### src/rtl/microtile_scan_reader.sv
// Round-robin reader for the micro-tile container: drives tile_sel, waits a
// settle window, then captures each tile's output byte into a readable bank.
module microtile_scan_reader #(
  parameter int unsigned NUM_TILES = 4,
  parameter int unsigned SEL_W     = 2,
  parameter int unsigned SETTLE    = 3
) (
  input  logic                 clk,
  input  logic                 rst_n,
  input  logic                 start,
  input  logic                 continuous,
  input  logic                 abort,
  input  logic [7:0]           tile_out,
  output logic [SEL_W-1:0]     tile_sel,
  output logic                 busy,
  output logic                 done,
  output logic [NUM_TILES-1:0] valid_mask,
  output logic [7:0]           scan_count,
  input  logic [SEL_W-1:0]     rd_addr,
  output logic [7:0]           rd_data
);

  typedef enum logic [1:0] {
    S_IDLE,
    S_SETTLE,
    S_CAPTURE
  } state_t;

  localparam logic [3:0]       CNT_LAST = 4'(SETTLE - 1);
  localparam logic [SEL_W-1:0] IDX_LAST = SEL_W'(NUM_TILES - 1);

  state_t               state, state_nxt;
  logic [SEL_W-1:0]     idx, idx_nxt;
  logic [3:0]           cnt, cnt_nxt;
  logic                 cont_r, cont_nxt;
  logic                 done_nxt;
  logic [NUM_TILES-1:0] valid_nxt;
  logic [7:0]           count_nxt;
  logic                 cap_we;
  logic [7:0]           cap [NUM_TILES];

  always_comb begin
    state_nxt = state;
    idx_nxt   = idx;
    cnt_nxt   = cnt;
    cont_nxt  = cont_r;
    done_nxt  = 1'b0;
    valid_nxt = valid_mask;
    count_nxt = scan_count;
    cap_we    = 1'b0;

    case (state)
      S_IDLE: begin
        idx_nxt = '0;
        if (start && !abort) begin
          valid_nxt = '0;
          cont_nxt  = continuous;
          cnt_nxt   = '0;
          state_nxt = S_SETTLE;
        end
      end
      S_SETTLE: begin
        cnt_nxt = cnt + 4'd1;
        if (cnt == CNT_LAST) state_nxt = S_CAPTURE;
      end
      S_CAPTURE: begin
        cap_we         = 1'b1;
        valid_nxt[idx] = 1'b1;
        cnt_nxt        = '0;
        if (idx == IDX_LAST) begin
          done_nxt  = 1'b1;
          count_nxt = scan_count + 8'd1;
          idx_nxt   = '0;
          state_nxt = cont_r ? S_SETTLE : S_IDLE;
        end else begin
          idx_nxt   = idx + 1'b1;
          state_nxt = S_SETTLE;
        end
      end
      default: state_nxt = S_IDLE;
    endcase

    // abort overrides everything above, including the capture write
    if (abort && state != S_IDLE) begin
      state_nxt = S_IDLE;
      idx_nxt   = '0;
      cnt_nxt   = '0;
      done_nxt  = 1'b0;
      count_nxt = scan_count;
      valid_nxt = valid_mask;
      cap_we    = 1'b0;
    end
  end

  always_ff @(posedge clk or negedge rst_n) begin
    if (!rst_n) begin
      state      <= S_IDLE;
      idx        <= '0;
      cnt        <= '0;
      cont_r     <= 1'b0;
      done       <= 1'b0;
      valid_mask <= '0;
      scan_count <= '0;
    end else begin
      state      <= state_nxt;
      idx        <= idx_nxt;
      cnt        <= cnt_nxt;
      cont_r     <= cont_nxt;
      done       <= done_nxt;
      valid_mask <= valid_nxt;
      scan_count <= count_nxt;
    end
  end

  always_ff @(posedge clk or negedge rst_n) begin
    if (!rst_n) begin
      for (int unsigned i = 0; i < NUM_TILES; i++) cap[i] <= '0;
    end else if (cap_we) begin
      cap[idx] <= tile_out;
    end
  end

  always_comb begin
    rd_data = '0;
    if (32'(rd_addr) < NUM_TILES) rd_data = cap[rd_addr];
  end

  assign tile_sel = idx;
  assign busy     = (state != S_IDLE);

endmodule

### config.mk
export PLATFORM = asap7
export DESIGN_NAME = microtile_scan_reader
export DESIGN_NICKNAME = d
export VERILOG_FILES = /design/src/rtl/microtile_scan_reader.sv
export SDC_FILE = /design/constraint.sdc
export NUM_CORES = 1
export LEC_CHECK = 0
export BUFFER_PORTS_ARGS = -buffer_cell BUFx2_ASAP7_75t_R
export CAP_MARGIN = 20
export CORE_AREA = 1.2 1.2 11.7 9.3
export CORNER = BC
export CTS_BUF_LIST = BUFx8_ASAP7_75t_R BUFx16f_ASAP7_75t_R
export CTS_CLUSTER_SIZE = 8
export DETAILED_ROUTE_END_ITERATION = 8
export DIE_AREA = 0 0 12.9 10.5
export PLACE_DENSITY = 0.7
export SYNTH_ARGS = -nofsm -noshare
export SYNTH_HDL_FRONTEND = slang
export SYNTH_SLANG_ARGS = --single-unit
### constraint.sdc
# times in ps, capacitances in fF
create_clock -name clk -period 425 [get_ports clk]
set_input_delay 42.5 -clock clk [delete_from_list [all_inputs] [get_ports clk]]
set_output_delay 42.5 -clock clk [all_outputs]
set_load 5 [all_outputs]
==> results.txt, run 1 <==
----------------------------------------------------
[Critical path]
  Capture point of the worst reg-to-reg path ... scan_count[2]$_DFFE_PN0P_
  CP startpoint kind ... flip-flop
  Largest delay share family, worst path ... simple AND/OR/NAND/NOR gates
  Arrival time worst endpoint ... between 200 and 300 ps
  Crit-path cells ... INVx6 -> OR5x2 -> INVx2 -> AND3x1 -> XNOR2x1
  Highest fanout seen on the critical path ... 16
  Launch instance of the worst register-to-register path ... state[0]$_DFFE_PN0P_
  CP max stage cell ... DFFASRHQNx1
  Worst EP required ... between 400 and 500 ps
  Crit-path max cell delay ... a little over 70 ps
  Critical path buffer and inverter count ... 2
  Endpoint type of the worst setup path ... flip-flop
  Register-to-Register Path Depth ... 5
  Worst setup path category ... flip-flop to flip-flop
  Worst setup slack for register-to-register paths ... about 200 ps

[Clock tree]
  CTS Sinks ... 54
  # H-tree levels ... 2
  Number of buffers added for setup after CTS ... 0
  Quantity of hold-fixing buffers added after cts ... 0
  Longest Clk Path Bufs ... 2
  Clock insertion delay at the later pin of the skew report ... ~38 ps
  TritonCTS clock tree ... done
  Cell at the root of the clock tree ... BUFx8
  Number of gates resized after CTS ... 0
  Cts bufs inserted ... 5
  Clock slew seen by the registers of the worst setup and hold paths ... about 15 ps

[Synthesis]
  Number of unique standard cell types used by synthesis ... 27
  Share of the yosys chip area belonging to registers ... around half
  Total standard cell area after synthesis ... around 40 µm²
  Proportion of netlist area held by the largest area contributor ... between 50% and 60%
  Count of warnings emitted by yosys ... 1
  Cell accounting for the most synthesized area ... DFFASRHQNx1
  Gate count of the mapped netlist ... 278
  Yosys reg bits ... 54
  Biggest area contributors in the synthesized netlist ... DFFASRHQNx1 51%, AO21x1 6.1%, OA21x2 5.5%
  Post-synthesis average cell area ... about 0.15 µm²

[Floorplanning]
  Row cnt ... 29
  Core Area ... approximately 80 µm²
  Die ar. ... roughly 140 µm²
  Starting density of the core ... roughly half
  I/O Pins ... 39
  Die width ... 12.90 µm
  Chip Height ... between 10 and 15 µm

[Timing]
  Time the worst path needs with I/O delays and setup ... 228.0 ps
  Tightest slew margin relative to the limit ... between 40% and 50%
  Setup violations, final ... 0
  Final number of hold-violating endpoints ... 0
  Max Transition Viols Final ... 0
  RSZ-0062 raised after global routing ... false
  Period Utilization, post-route ... between 50% and 60%
  Transition time at the pin with the least slew margin ... around 180 ps
  TNS Setup ... 0 ps
  Timing-limited maximum frequency ... between 4000 and 5000 MHz
  Post-route clock skew ... 2.551 ps

[Place]
  Detailed-placement wirelength estimate ... between 400 and 500 µm
  Global placer's final weighted congestion ... about 0.53
  Port Buffers ... 38
  Placement Cell Area ... 45.65 µm²

[Worst hold path]
  Hold Path End ... cont_r$_DFFE_PN0P_
  Hold Crit Start ... continuous
  Min-delay worst type ... primary input to flip-flop
  Hold Path Stages ... 2

[Layout]
  Number of fillers in the final layout ... approximately 450
  Inserted Diodes ... 0
  Synthesis-to-finish area growth ... 15.60%
  Highest-count cells in the layout ignoring fill and taps ... 54 x DFFASRHQNx1, 54 x TIEHIx1, 39 x INVx1
  Share of cells above drive strength 1 ... 30.56%
  Number of nets in the layout ... approximately 380
  Design Area, Final ... ~47 µm²

[Global route]
  Number of global-route vias before repair ... roughly 2500
  Wire length of the first global-routing pass ... 1161 µm
  Overflow after GRT ... 0
  Gr usage total ... 6.534%
  Largest net degree at the start of global routing ... 55

[Power and ir drop]
  Power density normalized to cell area ... 8197 nW/µm²
  Maximum resistive drop on vdd ... about 0.0036 V
  Leak pwr ... 22.28 nW

[Detailed routing]
  DR WL M3 ... 320 µm
  Count of vias placed by the detailed router ... 2599
  Routed wire per std cell ... between 1.5 and 2 µm
  Remaining design rule violation count ... 0
  Pre-antenna DRT Iters ... 3
  Wirelength, routed ... slightly below 700 µm
  First-iteration detailed-routing DRC count ... between 50 and 60
  Length of routed M4 wiring ... around 65 µm
  Remaining number of nets flagged by the antenna check after routing ... 0
  Vias per std cell ... 6.218
  Wire length the detailed router placed on M2 ... between 200 and 300 µm

[Outcome]
  Status ... finished clean

[Job]
  Max-capacitance violation count ... 0

----------------------------------------------------
==> metal layers <==
| metal | part of all wire (%) | vias to the layer above | GRT usage (%) |
|---|---|---|---|
| M7 | 0 | - | 0 |
| M6 | 0 | 0 | 0 |
| M5 | 3.4 | 0 | 1.918 |
| M4 | 9.5 | 21 | 2.302 |
| M3 | 47 | 125 | 12.48 |
| M2 | 40 | 1445 | 15.38 |
| M1 | - | 1008 | - |
==> synthesized netlist by cell type (all sizes together) <==
cell       number
AOI21           6
AO21           36
AOI211          1
OA21           22
XNOR2           7
TIEHI           1
DFFASRHQN      54
OR4             4
AO31            1
NAND2          25
AND2           18
NOR2           15
AND5            2
OA211           9
BUF            16
OR3             9
AND4            4
OR5             4
INV            42
AND3            2
==> cell type report <==
| cell class | count | area, µm² | share of cell area, % |
|---|---|---|---|
| well taps | 58 | 1.691 | 3.616 |
| multi-input cells | 165 | 16.42 | 35.10 |
| flip-flops and latches | 54 | 20.47 | 43.77 |
| inverters | 42 | 1.939 | 4.146 |
| clock inverters | 1 | 0.07290 | 0.1559 |
| repair buffers | 38 | 2.770 | 5.923 |
| clock buffers | 6 | 1.050 | 2.244 |
| tie cells | 54 | 2.362 | 5.050 |
==> flip-flops by register name, summed over array words and instances, names as in the netlist <==
name and count:
cap 32, cnt 4, cont_r 1, done 1
scan_count 8, state 2, tile_sel 2, valid_mask 4
==> per-stage QoR <==
stage                power, W  hold slack [ps]  setup slack (ps)  std cells  util (%)
floorplan           0.0002459            25.60             237.1        331         -
global placement    0.0002606            40.08             201.9        411     55.94
detailed placement  0.0002612            40.01             199.8        411     55.94
CTS                 0.0003850            16.17             197.3        418     57.32
global route        0.0003953            14.97             188.7        418     57.32
finish              0.0003834            16.54             197.0        418     57.32
==> cell families after synthesis <==
| kind of cell | Yosys count | share of synthesized area (%) |
|---|---|---|
| DFF | 54 | 50.59 |
| other | 1 | 0.1081 |
| and+or+nand+nor | 83 | 18.70 |
| xor gates and xnor gates | 7 | 2.919 |
| AOI/OAI and AO/OA | 75 | 18.95 |
| buffers and inverters | 58 | 8.721 |
==> where the power goes <==
group / total, W / switching [W] / internal [W]
sequential: 0.000176 / 0.0000130 / 0.000163
clock: 0.000126 / 0.0000602 / 0.0000654
combinational: 0.0000823 / 0.0000459 / 0.0000363
==> worst max-delay path by stage <==
stage,from,endpoint,cells after the start
4_1_cts,state[0]$_DFFE_PN0P_,scan_count[2]$_DFFE_PN0P_,5
2_1_floorplan,tile_sel[0]$_DFFE_PN0P_,cap[14]$_DFFE_PN0P_,6
3_5_place_dp,state[0]$_DFFE_PN0P_,scan_count[2]$_DFFE_PN0P_,5
5_1_grt,state[0]$_DFFE_PN0P_,scan_count[2]$_DFFE_PN0P_,5
3_3_place_gp,state[0]$_DFFE_PN0P_,scan_count[2]$_DFFE_PN0P_,5
6_report,state[0]$_DFFE_PN0P_,scan_count[2]$_DFFE_PN0P_,5
Note: power is estimated with default switching activity, not from simulation.
==> run 2: changes to the inputs <==
clock period = 215 ps   (was 425 ps; I/O delays follow)
==> run 2 against run 1 <==
  * Routed wire length is 7.4% higher
  * Clock power is 98% higher
  * Die area stayed put
  * Largest power group unchanged
  * Critical path depth stayed put
  * First-iteration DRC count is 150% higher
==> results.txt, run 2 (synthesis gave the netlist of run 1 again) <==
----------------------------------------------------
[Outcome]
  Status ... finished clean

[Critical path]
  Register-to-Register Path Depth ... 5
  Worst setup slack for register-to-register paths ... approximately 18 ps
  Launch instance of the worst register-to-register path ... state[0]$_DFFE_PN0P_
  Capture point of the worst reg-to-reg path ... scan_count[6]$_DFFE_PN0P_
  Crit-path max cell delay ... 55 ps
  Arrival time worst endpoint ... approximately 220 ps
  Worst EP required ... around 240 ps
  Crit-path cells ... INVx6 -> OR5x2 -> BUFx6f -> OR5x1 -> XNOR2x1
  Endpoint type of the worst setup path ... flip-flop
  CP startpoint kind ... flip-flop
  Worst setup path category ... flip-flop to flip-flop
  CP max stage cell ... DFFASRHQNx1
  Highest fanout seen on the critical path ... 10

[Layout]
  Design Area, Final ... roughly 48 µm²
  Registers with the highest flip-flop counts ... cap x32, scan_count x8
  Post-Route Utilization ... about three fifths
  Number of nets in the layout ... 388
  Post-layout instance count excluding filler cells ... ~430
  Inserted Diodes ... 0
  Largest register by flop count ... cap
  Max reg flops ... 32
  Synthesis-to-finish area growth ... 18.81%
  Share of cells above drive strength 1 ... roughly a third
  Highest-count cells in the layout ignoring fill and taps ... 54 x DFFASRHQNx1, 54 x TIEHIx1, 41 x BUFx2

[Timing]
  Tightest slew margin relative to the limit ... 77.94%
  Worst hold slack across all endpoints ... between 0.5 and 0.6 ps
  Final number of hold-violating endpoints ... 0
  Max Transition Viols Final ... 0
  RSZ-0062 raised after global routing ... false
  Period Utilization, post-route ... approximately 90%
  Transition time at the pin with the least slew margin ... 70.58 ps
  Time the worst path needs with I/O delays and setup ... approximately 200 ps
  Post-route clock skew ... about 2.7 ps
  Setup violations, final ... 0
  Timing-limited maximum frequency ... about 5100 MHz
  TNS Setup ... 0 ps

[Floorplanning]
  Chip Height ... roughly 11 µm
  Starting density of the core ... 49.58%
  Core Area ... 81.60 µm²
  Row cnt ... 29
  I/O Pins ... 39
  Die width ... 12.90 µm
  Die ar. ... 135.5 µm²

[Clock tree]
  CTS Sinks ... 54
  Clock slew seen by the registers of the worst setup and hold paths ... 16 ps
  # H-tree levels ... 2
  TritonCTS clock tree ... done
  Cts bufs inserted ... 5
  Longest Clk Path Bufs ... 2
  Cell at the root of the clock tree ... BUFx8
  Clock insertion delay at the later pin of the skew report ... roughly 38 ps

[Detailed routing]
  Wire length the detailed router placed on M2 ... 297 µm
  Routed wire per std cell ... around 1.7 µm
  Remaining number of nets flagged by the antenna check after routing ... 0
  First-iteration detailed-routing DRC count ... 130
  Highest signal layer in the routed design ... M5
  Length of routed M4 wiring ... 87 µm
  Pre-antenna DRT Iters ... 3
  Remaining design rule violation count ... 0
  Wirelength, routed ... 737 µm
  Vias per std cell ... approximately 6.4
  Count of vias placed by the detailed router ... ~2800
  DR WL M3 ... between 300 and 400 µm

[Place]
  Detailed-placement wirelength estimate ... about 530 µm
  Port Buffers ... 38
  Global placer's final weighted congestion ... ~0.54
  Count of placed standard cells including taps ... about 420
  Placement Cell Area ... approximately 47 µm²

[Power and ir drop]
  Leak pwr ... 23.80 nW
  Power density normalized to cell area ... 15900 nW/µm²
  Maximum resistive drop on vdd ... 0.005636 V

[Worst hold path]
  Hold Path End ... cap[9]$_DFFE_PN0P_
  Hold Path Stages ... 2
  Min-delay worst type ... primary input to flip-flop
  Hold Crit Start ... tile_out[1]

[Global route]
  Largest net degree at the start of global routing ... 36
  Wire length of the first global-routing pass ... 1224 µm
  Overflow after GRT ... 0
  Number of global-route vias before repair ... 2525
  Gr usage total ... under 10%

[Job]
  Max-capacitance violation count ... 0

----------------------------------------------------
==> run 2: worst max-delay path by stage <==
stage                            start                        end  slack, ps  cells after the start
5_1_grt           state[0]$_DFFE_PN0P_  scan_count[6]$_DFFE_PN0P_         13                      5
3_3_place_gp      state[0]$_DFFE_PN0P_  scan_count[6]$_DFFE_PN0P_         24                      5
6_report          state[0]$_DFFE_PN0P_  scan_count[6]$_DFFE_PN0P_         18                      5
3_5_place_dp      state[0]$_DFFE_PN0P_  scan_count[6]$_DFFE_PN0P_         22                      5
4_1_cts           state[0]$_DFFE_PN0P_  scan_count[6]$_DFFE_PN0P_         20                      5
2_1_floorplan  tile_sel[0]$_DFFE_PN0P_        cap[14]$_DFFE_PN0P_         27                      6
==> run 2: metal layers <==
metal | track usage, % | vias up
M7 | 0 | -
M6 | 0 | 0
M5 | 1.522 | 0
M4 | 2.803 | 24
M3 | 12.28 | 167
M2 | 17.32 | 1551
M1 | - | 1033
==> run 2: final cells by class <==
| class | count | area [µm²] |
|---|---|---|
| clock buffer | 6 | 1.050 |
| timing repair buffer | 51 | 4.039 |
| inverter | 42 | 1.939 |
| sequential | 54 | 20.47 |
| tap | 58 | 1.691 |
| multi-input combinational | 165 | 16.42 |
| fill | 476 | 33.53 |
| clock inverter | 2 | 0.1021 |
| tie | 54 | 2.362 |
==> run 2: metrics by stage <==
| step | setup slack, ps | power, W |
|---|---|---|
| final | 17.97 | 0.0007645 |
| after global routing | 13.21 | 0.0007885 |
| after CTS | 19.89 | 0.0007678 |
| after detailed placement | 22.33 | 0.0005215 |
| after global placement | 24.39 | 0.0005200 |
| after floorplan | 27.05 | 0.0004861 |
==> run 2: repair_timing <==
action	CTS	global route
endpoints found under the hold margin	20	1
hold buffers	2	1
resized for setup	0	0
setup buffers	0	0
==> run 2: critical path, delay by kind of cell (launching register included) <==
| kind | cells | cell delay, ps |
|---|---|---|
| simple gates | 2 | 82 |
| flops | 1 | 55 |
| buf+inv | 2 | 32 |
| xor+xnor | 1 | 10 |
==> run 2: report_power, final <==
group | internal, W | total, W | switching [W] | leakage [nW]
combinational | 0.0000767 | 0.000172 | 0.0000958 | 16.7
clock | 0.000129 | 0.000249 | 0.000119 | 0.962
sequential | 0.000321 | 0.000343 | 0.0000227 | 6.13
total | 0.000527 | 0.000765 | 0.000238 | 23.8
==> run 3: changes to the inputs <==
ABC_AREA = 1   (was not set)
CELL_PAD_IN_SITES_DETAIL_PLACEMENT = 0   (was not set)
CELL_PAD_IN_SITES_GLOBAL_PLACEMENT = 1   (was not set)
CORE_AREA = 1.2 1.2 12.1 9.6   (was 1.2 1.2 11.7 9.3)
DIE_AREA = 0 0 13.3 10.8   (was 0 0 12.9 10.5)
PLACE_DENSITY = 0.8   (was 0.7)
==> run 3 against run 2 <==
  * Sequential power increased by 3%
  * Setup slack improved by 15 ps
  * Sequential share of layout area decreased by 0.67 points
  * Critical path type unchanged
  * Routed wire length unchanged
  * Maximum frequency increased by 8.2%
  * Design area increased by 1.6%
  * Combinational power decreased by 10%
  * Critical endpoint is now cap[4]$_DFFE_PN0P_
  * Die area increased by 6.0%
  * Highest routed layer unchanged
  * Largest power group unchanged
==> results.txt, run 3 <==
----------------------------------------------------
[Critical path]
  CP max stage cell ... DFFASRHQNx1
  Worst setup path category ... flip-flop to flip-flop
  Largest delay share family, worst path ... simple AND/OR/NAND/NOR gates
  Crit-path cells ... INVx2 -> NOR2x1 -> NAND2x2 -> NOR2x2 -> BUFx6f -> NOR2x1 -> AO21x1
  Most common cell type on the critical path ... NOR2x1
  Highest fanout seen on the critical path ... 16
  Launch instance of the worst register-to-register path ... state[0]$_DFFE_PN0P_
  Critical path buffer and inverter count ... 2
  Critical Path End ... cap[4]$_DFFE_PN0P_
  Endpoint type of the worst setup path ... flip-flop
  Arrival time worst endpoint ... roughly 200 ps
  CP startpoint kind ... flip-flop
  Register-to-Register Path Depth ... 7
  Capture point of the worst reg-to-reg path ... cap[4]$_DFFE_PN0P_
  Crit. path cell count ... 7
  Launching element of the worst setup path ... state[0]$_DFFE_PN0P_
  Worst EP required ... 239 ps
  Worst setup slack for register-to-register paths ... 33 ps
  Crit-path max cell delay ... about 54 ps

[Clock tree]
  Cell at the root of the clock tree ... BUFx8
  TritonCTS clock tree ... done
  Number of buffers added for setup after CTS ... 0
  Clock slew seen by the registers of the worst setup and hold paths ... about 14 ps
  Clock insertion delay at the later pin of the skew report ... 38 ps
  CTS Sinks ... 54
  Cts bufs inserted ... 5
  Longest Clk Path Bufs ... 2
  # H-tree levels ... 2

[Layout]
  Inserted Diodes ... 0
  Synthesis-to-finish area growth ... 17.21%
  Share of cells above drive strength 1 ... 28.38%
  Number of fillers in the final layout ... 503
  Registers with the highest flip-flop counts ... cap x32, scan_count x8
  Number of nets in the layout ... slightly below 400
  Post-layout instance count excluding filler cells ... 430
  Max reg flops ... 32
  Highest-count cells in the layout ignoring fill and taps ... 54 x DFFASRHQNx1, 54 x TIEHIx1, 43 x NAND2x1
  Largest register by flop count ... cap
  Post-Route Utilization ... 55.56%

[Timing]
  Period Utilization, post-route ... around 85%
  TNS Setup ... 0 ps
  Max Transition Viols Final ... 0
  Post-route clock skew ... 2.620 ps
  Transition time at the pin with the least slew margin ... about 140 ps
  Setup violations, final ... 0
  Tightest slew margin relative to the limit ... around 57%
  Timing-limited maximum frequency ... around 5500 MHz
  Time the worst path needs with I/O delays and setup ... between 150 and 200 ps
  RSZ-0062 raised after global routing ... false
  Final number of hold-violating endpoints ... 0

[Global route]
  Gr usage total ... roughly 6.6%
  M2 global-route usage ... between 15 and 20%
  Number of global-route vias before repair ... between 2000 and 3000
  Largest net degree at the start of global routing ... 55
  Grt peak-use layer ... M2
  Overflow after GRT ... 0
  M3 Resource Use GR ... 12.24%
  Wire length of the first global-routing pass ... 1215 µm
  M4 track demand over resource ... 2.376%

[Synthesis]
  Number of unique standard cell types used by synthesis ... 28
  Count of warnings emitted by yosys ... 1
  Top cells by instance count after synthesis ... 54 x DFFASRHQNx1, 43 x NAND2x1, 42 x AO21x1, 27 x OA21x2, 23 x INVx1
  Total standard cell area after synthesis ... ~42 µm²
  Biggest area contributors in the synthesized netlist ... DFFASRHQNx1 49%, NAND2x1 9.0%, AO21x1 8.8%
  Most used standard cell by instance count after synthesis ... DFFASRHQNx1
  Share of synthesized flip-flops with an asynchronous set or reset ... 100.0%
  Yosys reg bits ... between 50 and 60
  Cell accounting for the most synthesized area ... DFFASRHQNx1
  Gate count of the mapped netlist ... 276
  Most frequently used flop master after synthesis ... DFFASRHQNx1
  Share of the yosys chip area belonging to registers ... between 40% and 50%
  Proportion of netlist area held by the largest area contributor ... between 40% and 50%
  Post-synthesis average cell area ... 0.1510 µm²

[Floorplanning]
  Row cnt ... 30
  Starting density of the core ... 47.40%
  Die width ... ~13 µm
  I/O Pins ... 39
  Core Area ... around 90 µm²
  Chip Height ... between 10 and 15 µm
  Die ar. ... between 100 and 150 µm²

[Place]
  Global placer's final weighted congestion ... around 0.53
  Count of placed standard cells including taps ... roughly 420
  Port Buffers ... 38
  Detailed-placement wirelength estimate ... about 530 µm

[Detailed routing]
  Remaining number of nets flagged by the antenna check after routing ... 0
  Count of vias placed by the detailed router ... roughly 2700
  Vias per std cell ... just over 6
  Wirelength, routed ... 737 µm
  First-iteration detailed-routing DRC count ... 67
  Routed wire per std cell ... 1.714 µm
  Pre-antenna DRT Iters ... 4
  Remaining design rule violation count ... 0

[Worst hold path]
  Min-delay worst type ... primary input to flip-flop

[Power and ir drop]
  Power density normalized to cell area ... approximately 15000 nW/µm²
  Maximum resistive drop on vdd ... about 0.0052 V
  Leak pwr ... about 26 nW

[Job]
  Max-capacitance violation count ... 0

[Outcome]
  Status ... finished clean

----------------------------------------------------
## run 3: worst min-delay path by stage
stage,slack (ps),cells past startpoint,endpoint,startpoint
3_5_place_dp,38,3,cont_r$_DFFE_PN0P_,continuous
6_report,0.2,2,cap[2]$_DFFE_PN0P_,tile_out[2]
3_3_place_gp,37,3,cont_r$_DFFE_PN0P_,continuous
2_1_floorplan,5,0,cap[0]$_DFFE_PN0P_,rst_n
5_1_grt,0.1,2,cap[24]$_DFFE_PN0P_,tile_out[0]
4_1_cts,0.02,2,cap[1]$_DFFE_PN0P_,tile_out[1]
## run 3: layout make-up
class | count | area [µm²] | share of cell area, %
Sequential cell | 54 | 20.47 | 41.91
Tie cell | 54 | 2.362 | 4.836
Multi-Input combinational cell | 182 | 18.46 | 37.79
Clock buffer | 6 | 1.050 | 2.149
Tap cell | 60 | 1.750 | 3.582
Timing Repair Buffer | 44 | 3.295 | 6.746
Clock inverter | 1 | 0.07290 | 0.1493
Inverter | 29 | 1.385 | 2.836
## run 3: report_power, final
part / total, W / switching, W / leakage, nW / internal, W
clock network: 0.000249 / 0.000120 / 0.962 / 0.000129
registers: 0.000352 / 0.0000223 / 6.50 / 0.000330
logic: 0.000154 / 0.0000878 / 18.3 / 0.0000665
## run 3: logic make-up after synthesis
group | synth area share, %
XOR/XNOR | 2.309
flip-flops | 49.13
buffers and inverters | 6.473
AO/OA/AOI/OAI | 20.68
other | 0.1050
AND/OR/NAND/NOR | 21.31
## run 3: per-stage QoR
step / hold slack, ps / area, µm² / worst slack [ps] / power [W]
after global routing: 0.1159 / 48.84 / 25.69 / 0.0007789
final: 0.1649 / 48.84 / 32.88 / 0.0007554
after detailed placement: 37.68 / 47.43 / 38.08 / 0.0005125
after floorplan: 4.597 / 43.99 / 47.87 / 0.0004837
after CTS: 0.01924 / 48.62 / 35.44 / 0.0007584
after global placement: 37.39 / 47.43 / 41.81 / 0.0005115
## run 3: layer usage
metal,wire length [µm],part of all wire [%]
M2,315,43
M3,338,46
M4,62,8.4
M5,20,2.7
M6,0,0
M7,0,0
## run 3: repair_timing
action,in CTS,in global routing
resized for setup,0,0
hold buffers,1,3
hold endpoints to repair,1,3
## run 3: worst register-to-register path, delay by kind of cell (launching register included)
| kind | cells | stage delay, ps |
|---|---|---|
| DFF | 1 | 54 |
| and+or+nand+nor | 4 | 65 |
| buffers and inverters | 2 | 37 |
| AOI/OAI and AO/OA | 1 | 13 |
